<file path="src/rtl/motion_detector_pkg.sv">
// rtl/motion_detector_pkg.sv - shared types, widths and helpers for motion_detector
package motion_pkg;

  localparam int DATA_W = 12;
  localparam int MAG_W  = DATA_W + 2;

  typedef enum logic [1:0] {
    ST_PRIME  = 2'd0,
    ST_STILL  = 2'd1,
    ST_MOVING = 2'd2
  } state_t;

  // Difference is taken one bit wider so that -2048 - 2047 cannot wrap.
  function automatic logic [DATA_W-1:0] abs_diff(input logic [DATA_W-1:0] a,
                                                 input logic [DATA_W-1:0] b);
    logic [DATA_W:0] d;
    d = {a[DATA_W-1], a} - {b[DATA_W-1], b};
    if (d[DATA_W]) begin
      d = -d;
    end
    return d[DATA_W-1:0];
  endfunction

endpackage

</file>
<file path="src/rtl/motion_detector_if.sv">
// rtl/motion_detector_if.sv - sample stream in, motion status out
interface motion_detector_if;
  import motion_pkg::*;

  logic              sample_valid;
  logic [DATA_W-1:0] sample_x;
  logic [DATA_W-1:0] sample_y;
  logic [DATA_W-1:0] sample_z;
  logic              clear_count;
  logic              moving;
  logic [15:0]       value;
  logic [MAG_W-1:0]  mag;
  logic              mag_valid;

  modport master (
    output sample_valid, sample_x, sample_y, sample_z, clear_count,
    input  moving, value, mag, mag_valid
  );

  modport slave (
    input  sample_valid, sample_x, sample_y, sample_z, clear_count,
    output moving, value, mag, mag_valid
  );

endinterface

</file>
<file path="src/rtl/motion_detector_axis_delta.sv">
// rtl/motion_detector_axis_delta.sv - per-axis previous-sample register and |cur-prev|
module axis_delta
  import motion_pkg::*;
(
  input  logic              clk,
  input  logic              rst,
  input  logic              load,
  input  logic [DATA_W-1:0] cur,
  output logic [DATA_W-1:0] absd
);

  logic [DATA_W-1:0] prev_q;

  always_ff @(posedge clk or posedge rst) begin
    if (rst) begin
      prev_q <= '0;
      absd   <= '0;
    end else if (load) begin
      prev_q <= cur;
      absd   <= abs_diff(cur, prev_q);
    end
  end

endmodule

</file>
<file path="src/rtl/motion_detector.sv">
// rtl/motion_detector.sv - L1 sample-to-sample motion detector with hold timer and event count
module motion_detector
  import motion_pkg::*;
#(
  parameter int THRESH      = 64,
  parameter int HOLD_CYCLES = 50_000_000
) (
  input logic              clk,
  input logic              rst,
  motion_detector_if.slave bus
);

  localparam int                HOLD_W      = $clog2(HOLD_CYCLES + 1);
  localparam logic [HOLD_W-1:0] HOLD_RELOAD = HOLD_W'(HOLD_CYCLES - 1);
  localparam logic [MAG_W-1:0]  THRESH_M    = MAG_W'(THRESH);

  logic [DATA_W-1:0] abs_x, abs_y, abs_z;
  logic              v1_q;
  logic [MAG_W-1:0]  sum;
  logic [MAG_W-1:0]  mag_q;
  logic              mag_valid_q;
  logic              hit_q;

  state_t            state_q, state_d;
  logic [HOLD_W-1:0] hold_q, hold_d;
  logic [15:0]       value_q, value_d;

  axis_delta u_dx (.clk(clk), .rst(rst), .load(bus.sample_valid), .cur(bus.sample_x), .absd(abs_x));
  axis_delta u_dy (.clk(clk), .rst(rst), .load(bus.sample_valid), .cur(bus.sample_y), .absd(abs_y));
  axis_delta u_dz (.clk(clk), .rst(rst), .load(bus.sample_valid), .cur(bus.sample_z), .absd(abs_z));

  // The priming sample still loads prev, but its deltas are against zero and must not count.
  always_ff @(posedge clk or posedge rst) begin
    if (rst) begin
      v1_q <= 1'b0;
    end else begin
      v1_q <= bus.sample_valid && (state_q != ST_PRIME);
    end
  end

  assign sum = MAG_W'(abs_x) + MAG_W'(abs_y) + MAG_W'(abs_z);

  always_ff @(posedge clk or posedge rst) begin
    if (rst) begin
      mag_q       <= '0;
      mag_valid_q <= 1'b0;
      hit_q       <= 1'b0;
    end else begin
      mag_valid_q <= v1_q;
      hit_q       <= v1_q && (sum > THRESH_M);
      if (v1_q) begin
        mag_q <= sum;
      end
    end
  end

  always_ff @(posedge clk or posedge rst) begin
    if (rst) begin
      state_q <= ST_PRIME;
      hold_q  <= '0;
      value_q <= '0;
    end else begin
      state_q <= state_d;
      hold_q  <= hold_d;
      value_q <= value_d;
    end
  end

  always_comb begin
    state_d = state_q;
    hold_d  = hold_q;
    value_d = value_q;
    case (state_q)
      ST_PRIME: begin
        if (bus.sample_valid) begin
          state_d = ST_STILL;
        end
      end
      ST_STILL: begin
        if (hit_q) begin
          state_d = ST_MOVING;
          hold_d  = HOLD_RELOAD;
          if (value_q != 16'hFFFF) begin
            value_d = value_q + 16'd1;
          end
        end
      end
      ST_MOVING: begin
        // A hit while already moving only retriggers the timer; it is not a new event.
        if (hit_q) begin
          hold_d = HOLD_RELOAD;
        end else if (hold_q != '0) begin
          hold_d = hold_q - 1'b1;
        end else begin
          state_d = ST_STILL;
        end
      end
      default: begin
        state_d = ST_PRIME;
        hold_d  = '0;
      end
    endcase
    if (bus.clear_count) begin
      value_d = '0;
    end
  end

  assign bus.moving    = (state_q == ST_MOVING);
  assign bus.value     = value_q;
  assign bus.mag       = mag_q;
  assign bus.mag_valid = mag_valid_q;

endmodule
</file>
<file path="src/flat_wrapper.sv">
// flat-port wrapper written by rule: the top's interface ports become plain ports
module motion_detector_flat import motion_pkg::*;
#(
  parameter int THRESH      = 64,
  parameter int HOLD_CYCLES = 50_000_000
)
  (clk, rst, bus_sample_valid, bus_sample_x, bus_sample_y, bus_sample_z, bus_clear_count, bus_moving, bus_value, bus_mag, bus_mag_valid);
  motion_detector_if bus_i ();
  input logic clk;
  input logic rst;
  input wire logic [$bits(bus_i.sample_valid)-1:0] bus_sample_valid;
  input wire logic [$bits(bus_i.sample_x)-1:0] bus_sample_x;
  input wire logic [$bits(bus_i.sample_y)-1:0] bus_sample_y;
  input wire logic [$bits(bus_i.sample_z)-1:0] bus_sample_z;
  input wire logic [$bits(bus_i.clear_count)-1:0] bus_clear_count;
  output wire logic [$bits(bus_i.moving)-1:0] bus_moving;
  output wire logic [$bits(bus_i.value)-1:0] bus_value;
  output wire logic [$bits(bus_i.mag)-1:0] bus_mag;
  output wire logic [$bits(bus_i.mag_valid)-1:0] bus_mag_valid;
  assign bus_i.sample_valid = bus_sample_valid;
  assign bus_i.sample_x = bus_sample_x;
  assign bus_i.sample_y = bus_sample_y;
  assign bus_i.sample_z = bus_sample_z;
  assign bus_i.clear_count = bus_clear_count;
  assign bus_moving = bus_i.moving;
  assign bus_value = bus_i.value;
  assign bus_mag = bus_i.mag;
  assign bus_mag_valid = bus_i.mag_valid;
  motion_detector #(.THRESH(THRESH), .HOLD_CYCLES(HOLD_CYCLES)) u_core (.clk(clk), .rst(rst), .bus(bus_i));
endmodule
</file>
<file path="config.mk">
export PLATFORM = ihp-sg13g2
export DESIGN_NAME = motion_detector_flat
export DESIGN_NICKNAME = d
export VERILOG_FILES = /design/src/rtl/motion_detector_pkg.sv /design/src/rtl/motion_detector_if.sv /design/src/rtl/motion_detector_axis_delta.sv /design/src/rtl/motion_detector.sv /design/src/flat_wrapper.sv
export SDC_FILE = /design/constraint.sdc
export NUM_CORES = 1
export LEC_CHECK = 0
export BUFFER_PORTS_ARGS = -buffer_cell sg13g2_buf_2
export CAP_MARGIN = 20
export CORE_MARGIN = 35
export CORE_UTILIZATION = 40
export CTS_CLUSTER_DIAMETER = 30
export DETAILED_ROUTE_END_ITERATION = 12
export SYNTH_ARGS = -nofsm -noshare
export SYNTH_HDL_FRONTEND = slang
export SYNTH_SLANG_ARGS = --single-unit
</file>
<file path="constraint.sdc">
create_clock -name clk -period 3.2 [get_ports clk]
set_clock_uncertainty 0.2 [all_clocks]
set_input_delay 0.16 -clock clk [delete_from_list [all_inputs] [get_ports clk]]
set_output_delay 0.16 -clock clk [all_outputs]
set_load 0.01 [all_outputs]
</file>
After elaboration in Yosys (flattened, before gate mapping) --
Cells that the tools add are included.
Word-level totals: register bits 133, bits of input ports 40, logic and storage cells 60
Operators by class: eq/ne operators 8, $lt $le $gt $ge 1, mux-type cells 16, reductions and logical operators 11, bitwise logic cells 1, add/subtract/negate cells 10
Operator list (count):
- $mux 26 | 3
- $pmux 26 s3 | 1
- $mux 16 | 4
- $sub 12x12->13 | 3
- $mux 12 | 3
- $neg 12->12 | 3
- $reduce_bool 26->1 | 1
- $sub 26x1->26 const B | 1
- $add 16x1->16 const B | 1
- $ne 16x16->1 const B | 1
- $add 14x12->14 | 1
- $gt 14x7->1 const B | 1
- $add 12x12->13 | 1
- $mux 2 | 4
- $reduce_bool 2->1 | 4
- $ne 2x2->1 const B | 3
- $pmux 2 s3 | 1
- $reduce_and 3->1 | 2
- $reduce_and 4->1 | 1
- $ne 3x1->1 const B | 1
- $eq 2x1->1 const B | 1
- $eq 2x2->1 const B | 1
- $logic_and 1x1->1 | 2
- $logic_not 2->1 | 1
- other kinds (2) | 2

Longest topological paths before layout --
Gate-level depths: netlist of run 1.
word-level depth 5, depth in mapped cells 16

Cells and area by module --
A second synthesis of run 1 with hierarchy kept.
Second synthesis, totals: cells, all modules 1276, area total of the unflattened synthesis 18210.3 µm²
Modules (own cells, without submodules):
- axis_delta | area each 3412.8 µm², cells each 235, times used 3
- motion_detector | area each 7971.7 µm², cells each 571, times used 1

Worst setup path before layout of run 1 --
OpenSTA, ideal clock, no wires.
path kind register to register, start point reg u_core.u_dy.prev_q[0], end point reg u_core.u_dy.absd[6], period minus slack after synthesis 2.330 ns, arrival 2.008 ns, library setup time 0.122 ns, cell stages (with the launch flop) 15, slack 0.870 ns, cells stage by stage dfrbpq_1 -> nor2b_1 -> a21o_2 -> a221oi_1 -> o21ai_1 -> a221oi_1 -> o21ai_1 -> nand3_1 -> o21ai_1 -> a21oi_1 -> o21ai_1 -> buf_4 -> mux2_1 -> xnor2_1 -> mux2_1
Between the ends: cells in the longest elaborated chain, start to end 3
Ends and longest elaborated chain:
- from (decl) | line motion_detector_axis_delta.sv:12 | logic [DATA_W-1:0] prev_q;
- from (signal assigned) | line motion_detector_axis_delta.sv:19 | prev_q <= cur;
- $sub 12x12->13 * | line motion_detector_pkg.sv:17 | d = {a[DATA_W-1], a} - {b[DATA_W-1], b};
- $neg 12->12 | line motion_detector_pkg.sv:19 | d = -d;
- $mux 12 * | line motion_detector_pkg.sv:18 | if (d[DATA_W]) begin
- to (signal assigned) | line motion_detector_axis_delta.sv:20 | absd <= abs_diff(cur, prev_q);
- to (decl) | line motion_detector_axis_delta.sv:9 | output logic [DATA_W-1:0] absd
Mark *: on every way between the ends. The rest lies on a longest branch, timed or not. A chain may end at the register's enable or synchronous reset.

Worst setup path after layout of run 1 --
start point in bus_sample_x[0], end point reg u_core.u_dx.absd[2]
Between the ends: cells in the longest elaborated chain, start to end 3
Ends and longest elaborated chain:
- from (decl) | line flat_wrapper.sv:12 | input wire logic [$bits(bus_i.sample_x)-1:0] bus_sample_x;
- $sub 12x12->13 * | line motion_detector_pkg.sv:17
- $neg 12->12 | line motion_detector_pkg.sv:19
- $mux 12 * | line motion_detector_pkg.sv:18
- to (signal assigned) | line motion_detector_axis_delta.sv:20
- to (decl) | line motion_detector_axis_delta.sv:9
Marked as above.

==> summary.md, run 1 <==
| Metric | Value |
|---|---|
| Storage cell area | `6520 sq um` |
| 1st-iter DRT viols | `344` |
| Metal3 WL | `12900 um` |
| Post-synth top area share | `0.388` |
| DR DRC count | `0` |
| Worst setup startpoint | `bus_sample_x[0]` |
| Synth area leaders | `dfrbpq_1 (39%), mux2_1 (8.1%), xnor2_1 (7.1%)` |
| Reg-to-Reg Start | `u_core.u_dx.prev_q[0]` |
| Fin nets | `1345` |
| Setup slack, reg-to-reg | `0.40 ns` |
| Worst setup margin | `0.378 ns` |
| DIE AREA | `75500 sq um` |
| Antenna-violating nets left | `0` |
| Area Overhead vs Synth | `16.4%` |
| Lkg Pwr | `1460 nW` |
| Power Dens Cells | `403 nW/um^2` |
| Synthesized net count | `1187` |
| Top sig layer | `Metal4` |
| CTS resizes | `0` |
| TritonCTS clock tree | `built` |
| First-pass GRT wire length | `49800 um` |
| CTS root buf | `buf_8` |
| DP HPWL | `24100 um` |
| Initial antenna violation count | `0` |
| Worst EP required | `3.25 ns` |
| P_int | `5.53 mW` |
| Post-CTS setup buffer count | `0` |
| CTS Buffer Depth | `3` |
| Setup-failing EPs final | `0` |
| Period utilization | `0.882` |
| Register area share after synthesis | `0.388` |
| Sw Share | `0.298` |
| Most used DFF post-synth | `dfrbpq_1` |
| Worst-skew pair later-pin latency | `0.38 ns` |
| Post-CTS Hold Fix Bufs | `40` |
| Endpoints failing hold | `0` |
| Sw Pwr | `2.35 mW` |
| Cells after Synth | `1147` |
| Inst Count DP | `1214` |
| # diodes | `0` |
| CORE AREA | `41000 sq um` |
| MaxCap Viol Count | `0` |
| Num CTS Buffers | `49` |
| DR WL/cell | `23.7 um` |
| Tightest Pin Transition | `0.493 ns` |
| Top Ports | `72` |
| Max Fclk | `0.354 GHz` |
| TritonRoute pass-1 iters | `4` |
| RSZ-0062 raised after global routing | `no` |
| Most common cell after layout, fill and taps aside | `dfrbpq_1` |
| Die Span X | `275 um` |
| Outcome | `finished with violations` |
| Crit path to | `u_core.u_dx.absd[2]` |
| Slew Limit Fails | `0` |
| H-tree Lvls | `5` |
| Max-slew headroom | `0.803` |
| Routed vias/inst | `6.20` |
| Area occupied by multi-input gates | `9410 sq um` |
| Pre-CTS setup slack | `0.421 ns` |
| Max VDD drop | `8650 uV` |
| Metal2 WL | `17300 um` |
| Vias in the first global route | `8111` |
| Synth area leader | `dfrbpq_1` |
| Flop pwr share | `0.385` |
| Total Power | `7.88 mW` |
| Final WL | `31000 um` |
| Gr usage total | `0.0538` |
| Clk pwr share | `0.268` |
| WS Path Type | `input pin to flip-flop` |
| Row cnt | `53` |
| Final critical-path required period | `2.82 ns` |
| GP Congestion | `0.499` |
| Clock slew at reported path FFs | `0.02 ns` |
| Starting Density | `0.410` |
| Share of cells above drive strength 1 | `0.0963` |
| Worst setup EP type | `flip-flop` |
| Clock sinks | `133` |
| I/O Buffers | `71` |
| Wire length on Metal4 | `728 um` |
| Tapcell Cnt | `0` |
| Post-Syn Area | `16800 sq um` |
| Post-Route Utilization | `0.477` |
| DR vias | `8113` |
| FF-to-FF path depth | `14` |
| Critical path arrival | `2.87 ns` |
| Combinational power share | `0.347` |
| Failing checks | `max-fanout violations` |
| Max-fanout violation count | `1` |
| Synthesis-stage register bit count | `133` |
| Most frequent cells in the layout | `dfrbpq_1 (133), nor2_1 (126), o21ai_1 (111)` |
| Worst reg2reg path endpoint | `u_core.u_dx.absd[2]` |
| Grt ovf | `0` |
| Pin count of the biggest net entering global routing | `17` |
| Number of distinct library cells after synthesis | `33` |
| Setup TNS | `0 ns` |
| Element type at the critical path start | `input pin` |
| Fillers | `2445` |
| Class of the worst hold path | `flip-flop to flip-flop` |
| Hold path depth | `0` |
| Mean Syn Cell Area | `14.6 sq um` |
| Die Span Y | `275 um` |
| CP Max Fanout | `7` |
| YS warnings | `1` |
| Non-filler cells, final | `1308` |
==> layout make-up <==
type                            instances  share of cell area
Clock buffer                           49              0.0770
Clock inverter                          5             0.00139
Inverter                               54              0.0150
Multi-Input combinational cell        889               0.482
Sequential cell                       133               0.333
Timing Repair Buffer                  178              0.0913
==> cells by family after synthesis <==
family | Yosys count | share of synthesized area
buf+inv | 125 | 0.0510
compound gates | 260 | 0.154
simple gates | 437 | 0.224
mux | 75 | 0.0811
xor+xnor | 117 | 0.101
flops | 133 | 0.388
==> routing by layer <==
layer | up-vias | track usage
Metal5 | - | 0
Metal4 | 0 | 0.000837
Metal1 | 4330 | -
Metal2 | 3642 | 0.137
Metal3 | 141 | 0.0830
==> cell usage after synthesis, drive strengths merged (9+ instances only) <==
cell type / count
inv: 54
dfrbpq: 133
and2: 24
a221oi: 19
a21o: 22
nand4: 12
nand2b: 37
and3: 12
a21oi: 83
o21ai: 111
buf: 71
nor2b: 43
xor2: 35
or2: 16
nor3: 32
nand3: 16
a22oi: 25
nand2: 92
nand3b: 9
nor2: 126
mux2: 75
xnor2: 82
==> registers in the layout, indices dropped and copies added (netlist names) <==
name	count
u_core.u_dz.absd	12
u_core.bus.mag_valid	1
u_core.u_dz.prev_q	12
u_core.v1_q	1
u_core.state_q	2
u_core.u_dy.absd	12
u_core.u_dy.prev_q	12
u_core.bus.mag	14
u_core.u_dx.absd	12
u_core.bus.value	16
u_core.hit_q	1
u_core.hold_q	26
u_core.u_dx.prev_q	12
==> worst max-delay path: stages <==
cell	delay [ns]
dlygate4sd3_1	0.38
buf_2	0.09
nor2b_1	0.14
a221oi_1	0.15
o21ai_1	0.15
a221oi_1	0.15
nor4_1	0.23
nor4_2	0.14
nor2_1	0.10
a21o_1	0.11
a221oi_1	0.09
nor3_1	0.43
buf_1	0.20
mux2_1	0.18
xnor2_1	0.09
a21oi_1	0.08
==> per-stage QoR <==
step / hold slack (ns) / area, sq um
after global placement: 0.0494 / 17400
after detailed placement: 0.0481 / 17400
final: 0.0474 / 19500
after CTS: 0.0552 / 19500
after floorplan: -0.00144 / 16800
after global routing: 0.0620 / 19500
==> worst min-delay path by stage <==
stage	endpoint	from	slack, ns
after floorplan	u_core.bus.mag_valid	u_core.v1_q	-0.001
after global placement	u_core.bus.mag_valid	u_core.v1_q	0.05
after detailed placement	u_core.bus.mag_valid	u_core.v1_q	0.05
after CTS	u_core.bus.mag_valid	u_core.v1_q	0.06
after global routing	u_core.bus.mag_valid	u_core.v1_q	0.06
final	u_core.bus.mag_valid	u_core.v1_q	0.05
==> power by group through the flow <==
stage | Clock [mW] | Sequential (mW) | Combinational [mW]
2_1_floorplan | 0 | 2.98 | 2.18
3_3_place_gp | 0 | 3.04 | 2.66
3_5_place_dp | 0 | 3.05 | 2.70
4_1_cts | 2.14 | 3.04 | 2.74
5_1_grt | 2.23 | 3.08 | 3.04
6_report | 2.11 | 3.03 | 2.74
(Power assumes the default switching activity.)
==> run 2: changes to the inputs <==
ABC_AREA = 1   (was unset)
MAX_ROUTING_LAYER = Metal4   (was unset)
==> run 2 against run 1 <==
The flow still finishes with violations (max-fanout violations). Clock-buffer cell count unchanged. Via count down 12%. Routed wire length down 13%. First-iteration DRC count down 17%. Cell area down 6.2%. Critical path type is now flip-flop to flip-flop. Critical endpoint is now u_core.hold_q[21]. Largest cell class unchanged. Highest routed layer unchanged.
==> summary.md, run 2 <==
| Metric | Value |
|---|---|
| Outcome | `finished with violations` |
| Failing checks | `max-fanout violations` |
| Pin count of the biggest net entering global routing | `17` |
| Register area share after synthesis | `0.428` |
| Total Power | `7.19 mW` |
| YS warnings | `1` |
| Max-slew headroom | `0.904` |
| Lkg Pwr | `1270 nW` |
| Slew Limit Fails | `0` |
| Setup TNS | `0 ns` |
| DR WL/cell | `20.3 um` |
| Count leader, synth | `nand2_1` |
| CORE AREA | `36800 sq um` |
| Die Span Y | `265 um` |
| CTS root buf | `buf_8` |
| Top Ports | `72` |
| Clk pwr share | `0.291` |
| MaxCap Viol Count | `0` |
| P_int | `5.23 mW` |
| Post-synth top area share | `0.428` |
| Worst EP required | `3.24 ns` |
| Tightest Pin Transition | `0.240 ns` |
| DP HPWL | `21200 um` |
| Starting Density | `0.413` |
| Metal2 WL | `14100 um` |
| Final WL | `26900 um` |
| Grt ovf | `0` |
| Die Span X | `265 um` |
| First-pass GRT wire length | `44600 um` |
| CTS Buffer Depth | `3` |
| Clock sinks | `133` |
| Sw Pwr | `1.97 mW` |
| Busiest layer in global routing | `Metal2` |
| Mean Syn Cell Area | `13.7 sq um` |
| Class of the worst hold path | `flip-flop to flip-flop` |
| Final hold slack | `0.0740 ns` |
| WS Path Type | `flip-flop to flip-flop` |
| Antenna-violating nets left | `0` |
| GR Layer Usage Metal2 | `0.125` |
| Crit-path most repeated cell | `nor2_2` |
| Most common cell after layout, fill and taps aside | `nand2_1` |
| # diodes | `0` |
| Most used DFF post-synth | `dfrbpq_1` |
| Max VDD drop | `8490 uV` |
| Period utilization | `0.921` |
| Num CTS Buffers | `49` |
| Flop pwr share | `0.419` |
| Gr usage total | `0.0725` |
| Area Overhead vs Synth | `20.4%` |
| TritonCTS clock tree | `built` |
| Metal3 WL | `12500 um` |
| Worst setup EP type | `flip-flop` |
| Routed vias/inst | `5.39` |
| Max-fanout violation count | `1` |
| DR vias | `7132` |
| Post-Syn Area | `15200 sq um` |
| H-tree Lvls | `5` |
| FF-to-FF path depth | `29` |
| Cells after Synth | `1111` |
| GP Congestion | `0.618` |
| Fillers | `2150` |
| Critical path arrival | `2.99 ns` |
| Max reg flops | `26` |
| Grt Metal3 use | `0.0887` |
| Max Fclk | `0.339 GHz` |
| Sw Share | `0.273` |
| Largest Register | `u_core.hold_q` |
| Element type at the critical path start | `flip-flop` |
| Power Dens Cells | `393 nW/um^2` |
| CP Max Fanout | `6` |
| Fin nets | `1359` |
| Clock slew at reported path FFs | `0.03 ns` |
| Initial antenna violation count | `0` |
| Setup-failing EPs final | `0` |
| Share of cells above drive strength 1 | `0.135` |
| Number of distinct library cells after synthesis | `27` |
| Synth area leaders | `dfrbpq_1 (43%), nand2_1 (12%), xnor2_1 (7.2%)` |
| 1st-iter DRT viols | `286` |
| Synth area leader | `dfrbpq_1` |
| Hold path depth | `0` |
| Endpoints failing hold | `0` |
| Vias in the first global route | `7564` |
| Slowest cell on crit path | `dfrbpq_1` |
| Wire length on Metal4 | `252 um` |
| Metal4 usage | `0` |
| Row cnt | `50` |
| Worst-skew pair later-pin latency | `0.37 ns` |
| Critical path's largest stage delay | `0.21 ns` |
| TritonRoute pass-1 iters | `4` |
| Synthesized net count | `1151` |
| Commonest cells in the netlist | `nand2_1 (247), dfrbpq_1 (133), nor2_1 (126)` |
| DIE AREA | `70300 sq um` |
| Final critical-path required period | `2.95 ns` |
| Combinational power share | `0.291` |
| I/O Buffers | `71` |
| Most frequent cells in the layout | `nand2_1 (247), dfrbpq_1 (133), inv_1 (129)` |
| Tapcell Cnt | `0` |
| Synthesis-stage register bit count | `133` |
| DR DRC count | `0` |
-- run 2: changes by cell type after synthesis, sizes merged, moves of 25 or more --
cell,delta
mux2,-66
nand2,+165
buf,-37
nor2,+31
a22oi,-25
inv,+71
o21ai,-56
nand3,+46
nor2b,-27
-- run 2: logic make-up after synthesis --
family	count (synthesis)	synth area share
xor gates and xnor gates	114	0.109
buffers and inverters	159	0.0719
and+or+nand+nor	556	0.293
DFF	133	0.428
AOI/OAI and AO/OA	140	0.0874
muxes	9	0.0107
-- run 2: cell type report --
class | count | area [sq um] | share of cell area
Sequential cell | 133 | 6520 | 0.356
Multi-Input combinational cell | 819 | 7610 | 0.415
Clock inverter | 5 | 27.2 | 0.00148
Inverter | 125 | 693 | 0.0378
Timing Repair Buffer | 191 | 1980 | 0.108
Clock buffer | 49 | 1500 | 0.0821
-- run 2: critical path, delay by kind of cell, from the launching register on --
kind,cells,cell delay [ns]
buf+inv,2,0.25
compound gates,1,0.08
flops,1,0.21
simple gates,26,2.07
-- run 2: stage by stage --
step | setup slack [ns] | util | instances | cell area, sq um
floorplan | 0.360 | - | 1111 | 15200
global placement | 0.291 | 0.433 | 1213 | 15900
detailed placement | 0.144 | 0.433 | 1213 | 15900
CTS | 0.122 | 0.497 | 1317 | 18300
global route | -0.000620 | 0.498 | 1322 | 18300
finish | 0.254 | 0.498 | 1322 | 18300
-- run 2: power groups by stage --
| stage | Sequential (mW) | Combinational, mW | Clock [mW] |
|---|---|---|---|
| 3_5_place_dp | 3.04 | 2.06 | 0 |
| 4_1_cts | 3.02 | 2.11 | 2.12 |
| 2_1_floorplan | 2.99 | 1.72 | 0 |
| 6_report | 3.01 | 2.09 | 2.09 |
| 5_1_grt | 3.06 | 2.41 | 2.20 |
| 3_3_place_gp | 3.03 | 2.02 | 0 |
-- run 2: metal layers --
metal,share of wire,vias to the layer above
Metal3,0.46,53
Metal2,0.53,3083
Metal4,0.0094,0
Metal5,0,-
Metal1,-,3996
-- run 2: repair_timing --
| action | in CTS | in global routing |
|---|---|---|
| setup buffers | 0 | 5 |
| gates resized for setup | 0 | 1 |
| endpoints found under the setup margin | 0 | 15 |
| endpoints found under the hold margin | 61 | 0 |
| hold buffers | 50 | 0 |
-- run 2: worst paths after layout --
path                                        from  slack, ns               endpoint
worst min register to register       u_core.v1_q       0.07   u_core.bus.mag_valid
worst max-delay path            u_core.hold_q[1]       0.25      u_core.hold_q[21]
worst max register to register  u_core.hold_q[1]       0.25      u_core.hold_q[21]
worst min-delay path                 u_core.v1_q       0.07   u_core.bus.mag_valid
min in group asynchronous                    rst       0.08    u_core.u_dz.absd[3]
max in group asynchronous                    rst       1.93  u_core.u_dx.prev_q[2]
==> run 3: changes to the inputs <==
CORE_UTILIZATION = 35   (was 40)
==> run 3 against run 2 <==
The flow still finishes with violations (max-fanout violations). Global-route usage down 0.61 points. Hold slack worse by 0.056 ns. Setup slack better by 0.027 ns. Clock power about the same. Critical path type unchanged.
==> summary.md, run 3 (synthesized netlist as in run 2, its figures left out) <==
| Metric | Value |
|---|---|
| Worst setup EP type | `flip-flop` |
| DR WL/cell | `21.1 um` |
| FF-to-FF path depth | `28` |
| DR vias | `7181` |
| CTS root buf | `buf_8` |
| Final critical-path required period | `2.92 ns` |
| Tapcell Cnt | `0` |
| Gr usage total | `0.0664` |
| # diodes | `0` |
| GR Layer Usage Metal2 | `0.118` |
| Die Span Y | `279 um` |
| Row cnt | `54` |
| Metal4 usage | `0.000276` |
| Crit-path most repeated cell | `nor2_2` |
| Grt Metal3 use | `0.0779` |
| Failing checks | `max-fanout violations` |
| DR DRC count | `0` |
| Max reg flops | `26` |
| Worst setup margin | `0.280 ns` |
| Area Overhead vs Synth | `19.8%` |
| Initial antenna violation count | `0` |
| Die Span X | `279 um` |
| Clock slew at reported path FFs | `0.02 ns` |
| TritonRoute pass-1 iters | `4` |
| Fillers | `2627` |
| Most common cell after layout, fill and taps aside | `nand2_1` |
| Worst-skew pair later-pin latency | `0.37 ns` |
| Top Ports | `72` |
| Routed vias/inst | `5.47` |
| WS Path Type | `flip-flop to flip-flop` |
| Endpoints failing hold | `0` |
| CORE AREA | `42500 sq um` |
| RSZ-0062 raised after global routing | `no` |
| Power Dens Cells | `398 nW/um^2` |
| Grt ovf | `0` |
| Critical path arrival | `2.96 ns` |
| CP Max Fanout | `5` |
| H-tree Lvls | `5` |
| Fin nets | `1350` |
| Max-fanout violation count | `1` |
| DP HPWL | `21800 um` |
| Outcome | `finished with violations` |
| Max-slew headroom | `0.862` |
| Setup TNS | `0 ns` |
| Element type at the critical path start | `flip-flop` |
| Critical path's largest stage delay | `0.21 ns` |
| Worst EP required | `3.25 ns` |
| Most frequent cells in the layout | `nand2_1 (247), dfrbpq_1 (132), inv_1 (129)` |
| 1st-iter DRT viols | `261` |
| Antenna-violating nets left | `0` |
| Setup slack, reg-to-reg | `0.28 ns` |
| CTS Buffer Depth | `3` |
| TritonCTS clock tree | `built` |
| Vias in the first global route | `7433` |
| Period utilization | `0.912` |
| Max VDD drop | `10300 uV` |
| GP Congestion | `0.602` |
| Num CTS Buffers | `49` |
| Busiest layer in global routing | `Metal2` |
| MaxCap Viol Count | `0` |
| Tightest Pin Transition | `0.346 ns` |
| Pre-CTS setup slack | `0.186 ns` |
| Slowest cell on crit path | `dfrbpq_1` |
| I/O Buffers | `71` |
| Clock sinks | `133` |
| Lkg Pwr | `1630 nW` |
| First-pass GRT wire length | `45000 um` |
| Setup-failing EPs final | `0` |
| Starting Density | `0.358` |
| Largest Register | `u_core.hold_q` |
| Slew Limit Fails | `0` |
| DIE AREA | `77600 sq um` |
| Pin count of the biggest net entering global routing | `17` |
| Worst reg2reg path endpoint | `u_core.hold_q[1]` |
| Share of cells above drive strength 1 | `0.137` |
| Max Fclk | `0.343 GHz` |
| Final WL | `27700 um` |
| Class of the worst hold path | `input pin to asynchronous set/reset pin` |
| Reg-to-Reg Start | `u_core.hold_q[1]` |
-- run 3: worst max-delay path: cells and delay by family (launching register included) --
family                 cells  cell delay (ns)
AO/OA/AOI/OAI              2             0.18
buffers and inverters      2             0.22
flip-flops                 1             0.21
AND/OR/NAND/NOR           24             1.97
-- run 3: per-stage QoR --
stage	utilization	instance area [sq um]	hold WS [ns]	total power, mW	cells
3_5_place_dp	0.374	15900	0.0968	5.15	1208
4_1_cts	0.427	18200	0.000752	7.32	1307
3_3_place_gp	0.374	15900	0.0875	5.10	1208
5_1_grt	0.429	18200	0.00918	7.73	1313
2_1_floorplan	-	15200	-0.00893	4.72	1111
6_report	0.429	18200	0.0181	7.26	1313
-- run 3: cell type report --
class,count,area (sq um),area share
clock inverters,5,27.2,0.00149
multi-input cells,819,7610,0.417
inverters,125,693,0.0380
clock buffers,49,1500,0.0825
repair buffers,182,1880,0.103
flip-flops and latches,133,6520,0.357
-- run 3: timing repair --
item | CTS | global route
gates resized for setup | 0 | 7
endpoints found under the setup margin | 0 | 19
hold endpoints to repair | 56 | 0
hold buffers | 45 | 0
setup buffers | 0 | 6
-- run 3: how the worst max path moves through the flow --
stage	startpoint	to	slack, ns	depth (start not counted)
after floorplan	rst	u_core.bus.mag[0]	0.36	1
after global placement	u_core.hold_q[1]	u_core.hold_q[11]	0.35	28
after detailed placement	u_core.hold_q[1]	u_core.hold_q[7]	0.19	28
after CTS	u_core.hold_q[1]	u_core.hold_q[8]	0.16	27
after global routing	u_core.hold_q[1]	u_core.hold_q[1]	0.006	28
final	u_core.hold_q[1]	u_core.hold_q[1]	0.28	28
-- run 3: power breakdown --
| part | total [mW] | internal [mW] | switching [mW] |
|---|---|---|---|
| combinational | 2.15 | 0.948 | 1.20 |
| sequential | 3.01 | 2.80 | 0.216 |
| clock | 2.10 | 1.48 | 0.612 |
-- run 3: per-layer routing --
metal,wire [um],up-vias
Metal2,15200,3135
Metal4,380,0
Metal5,0,-
Metal3,12100,64
Metal1,-,3982
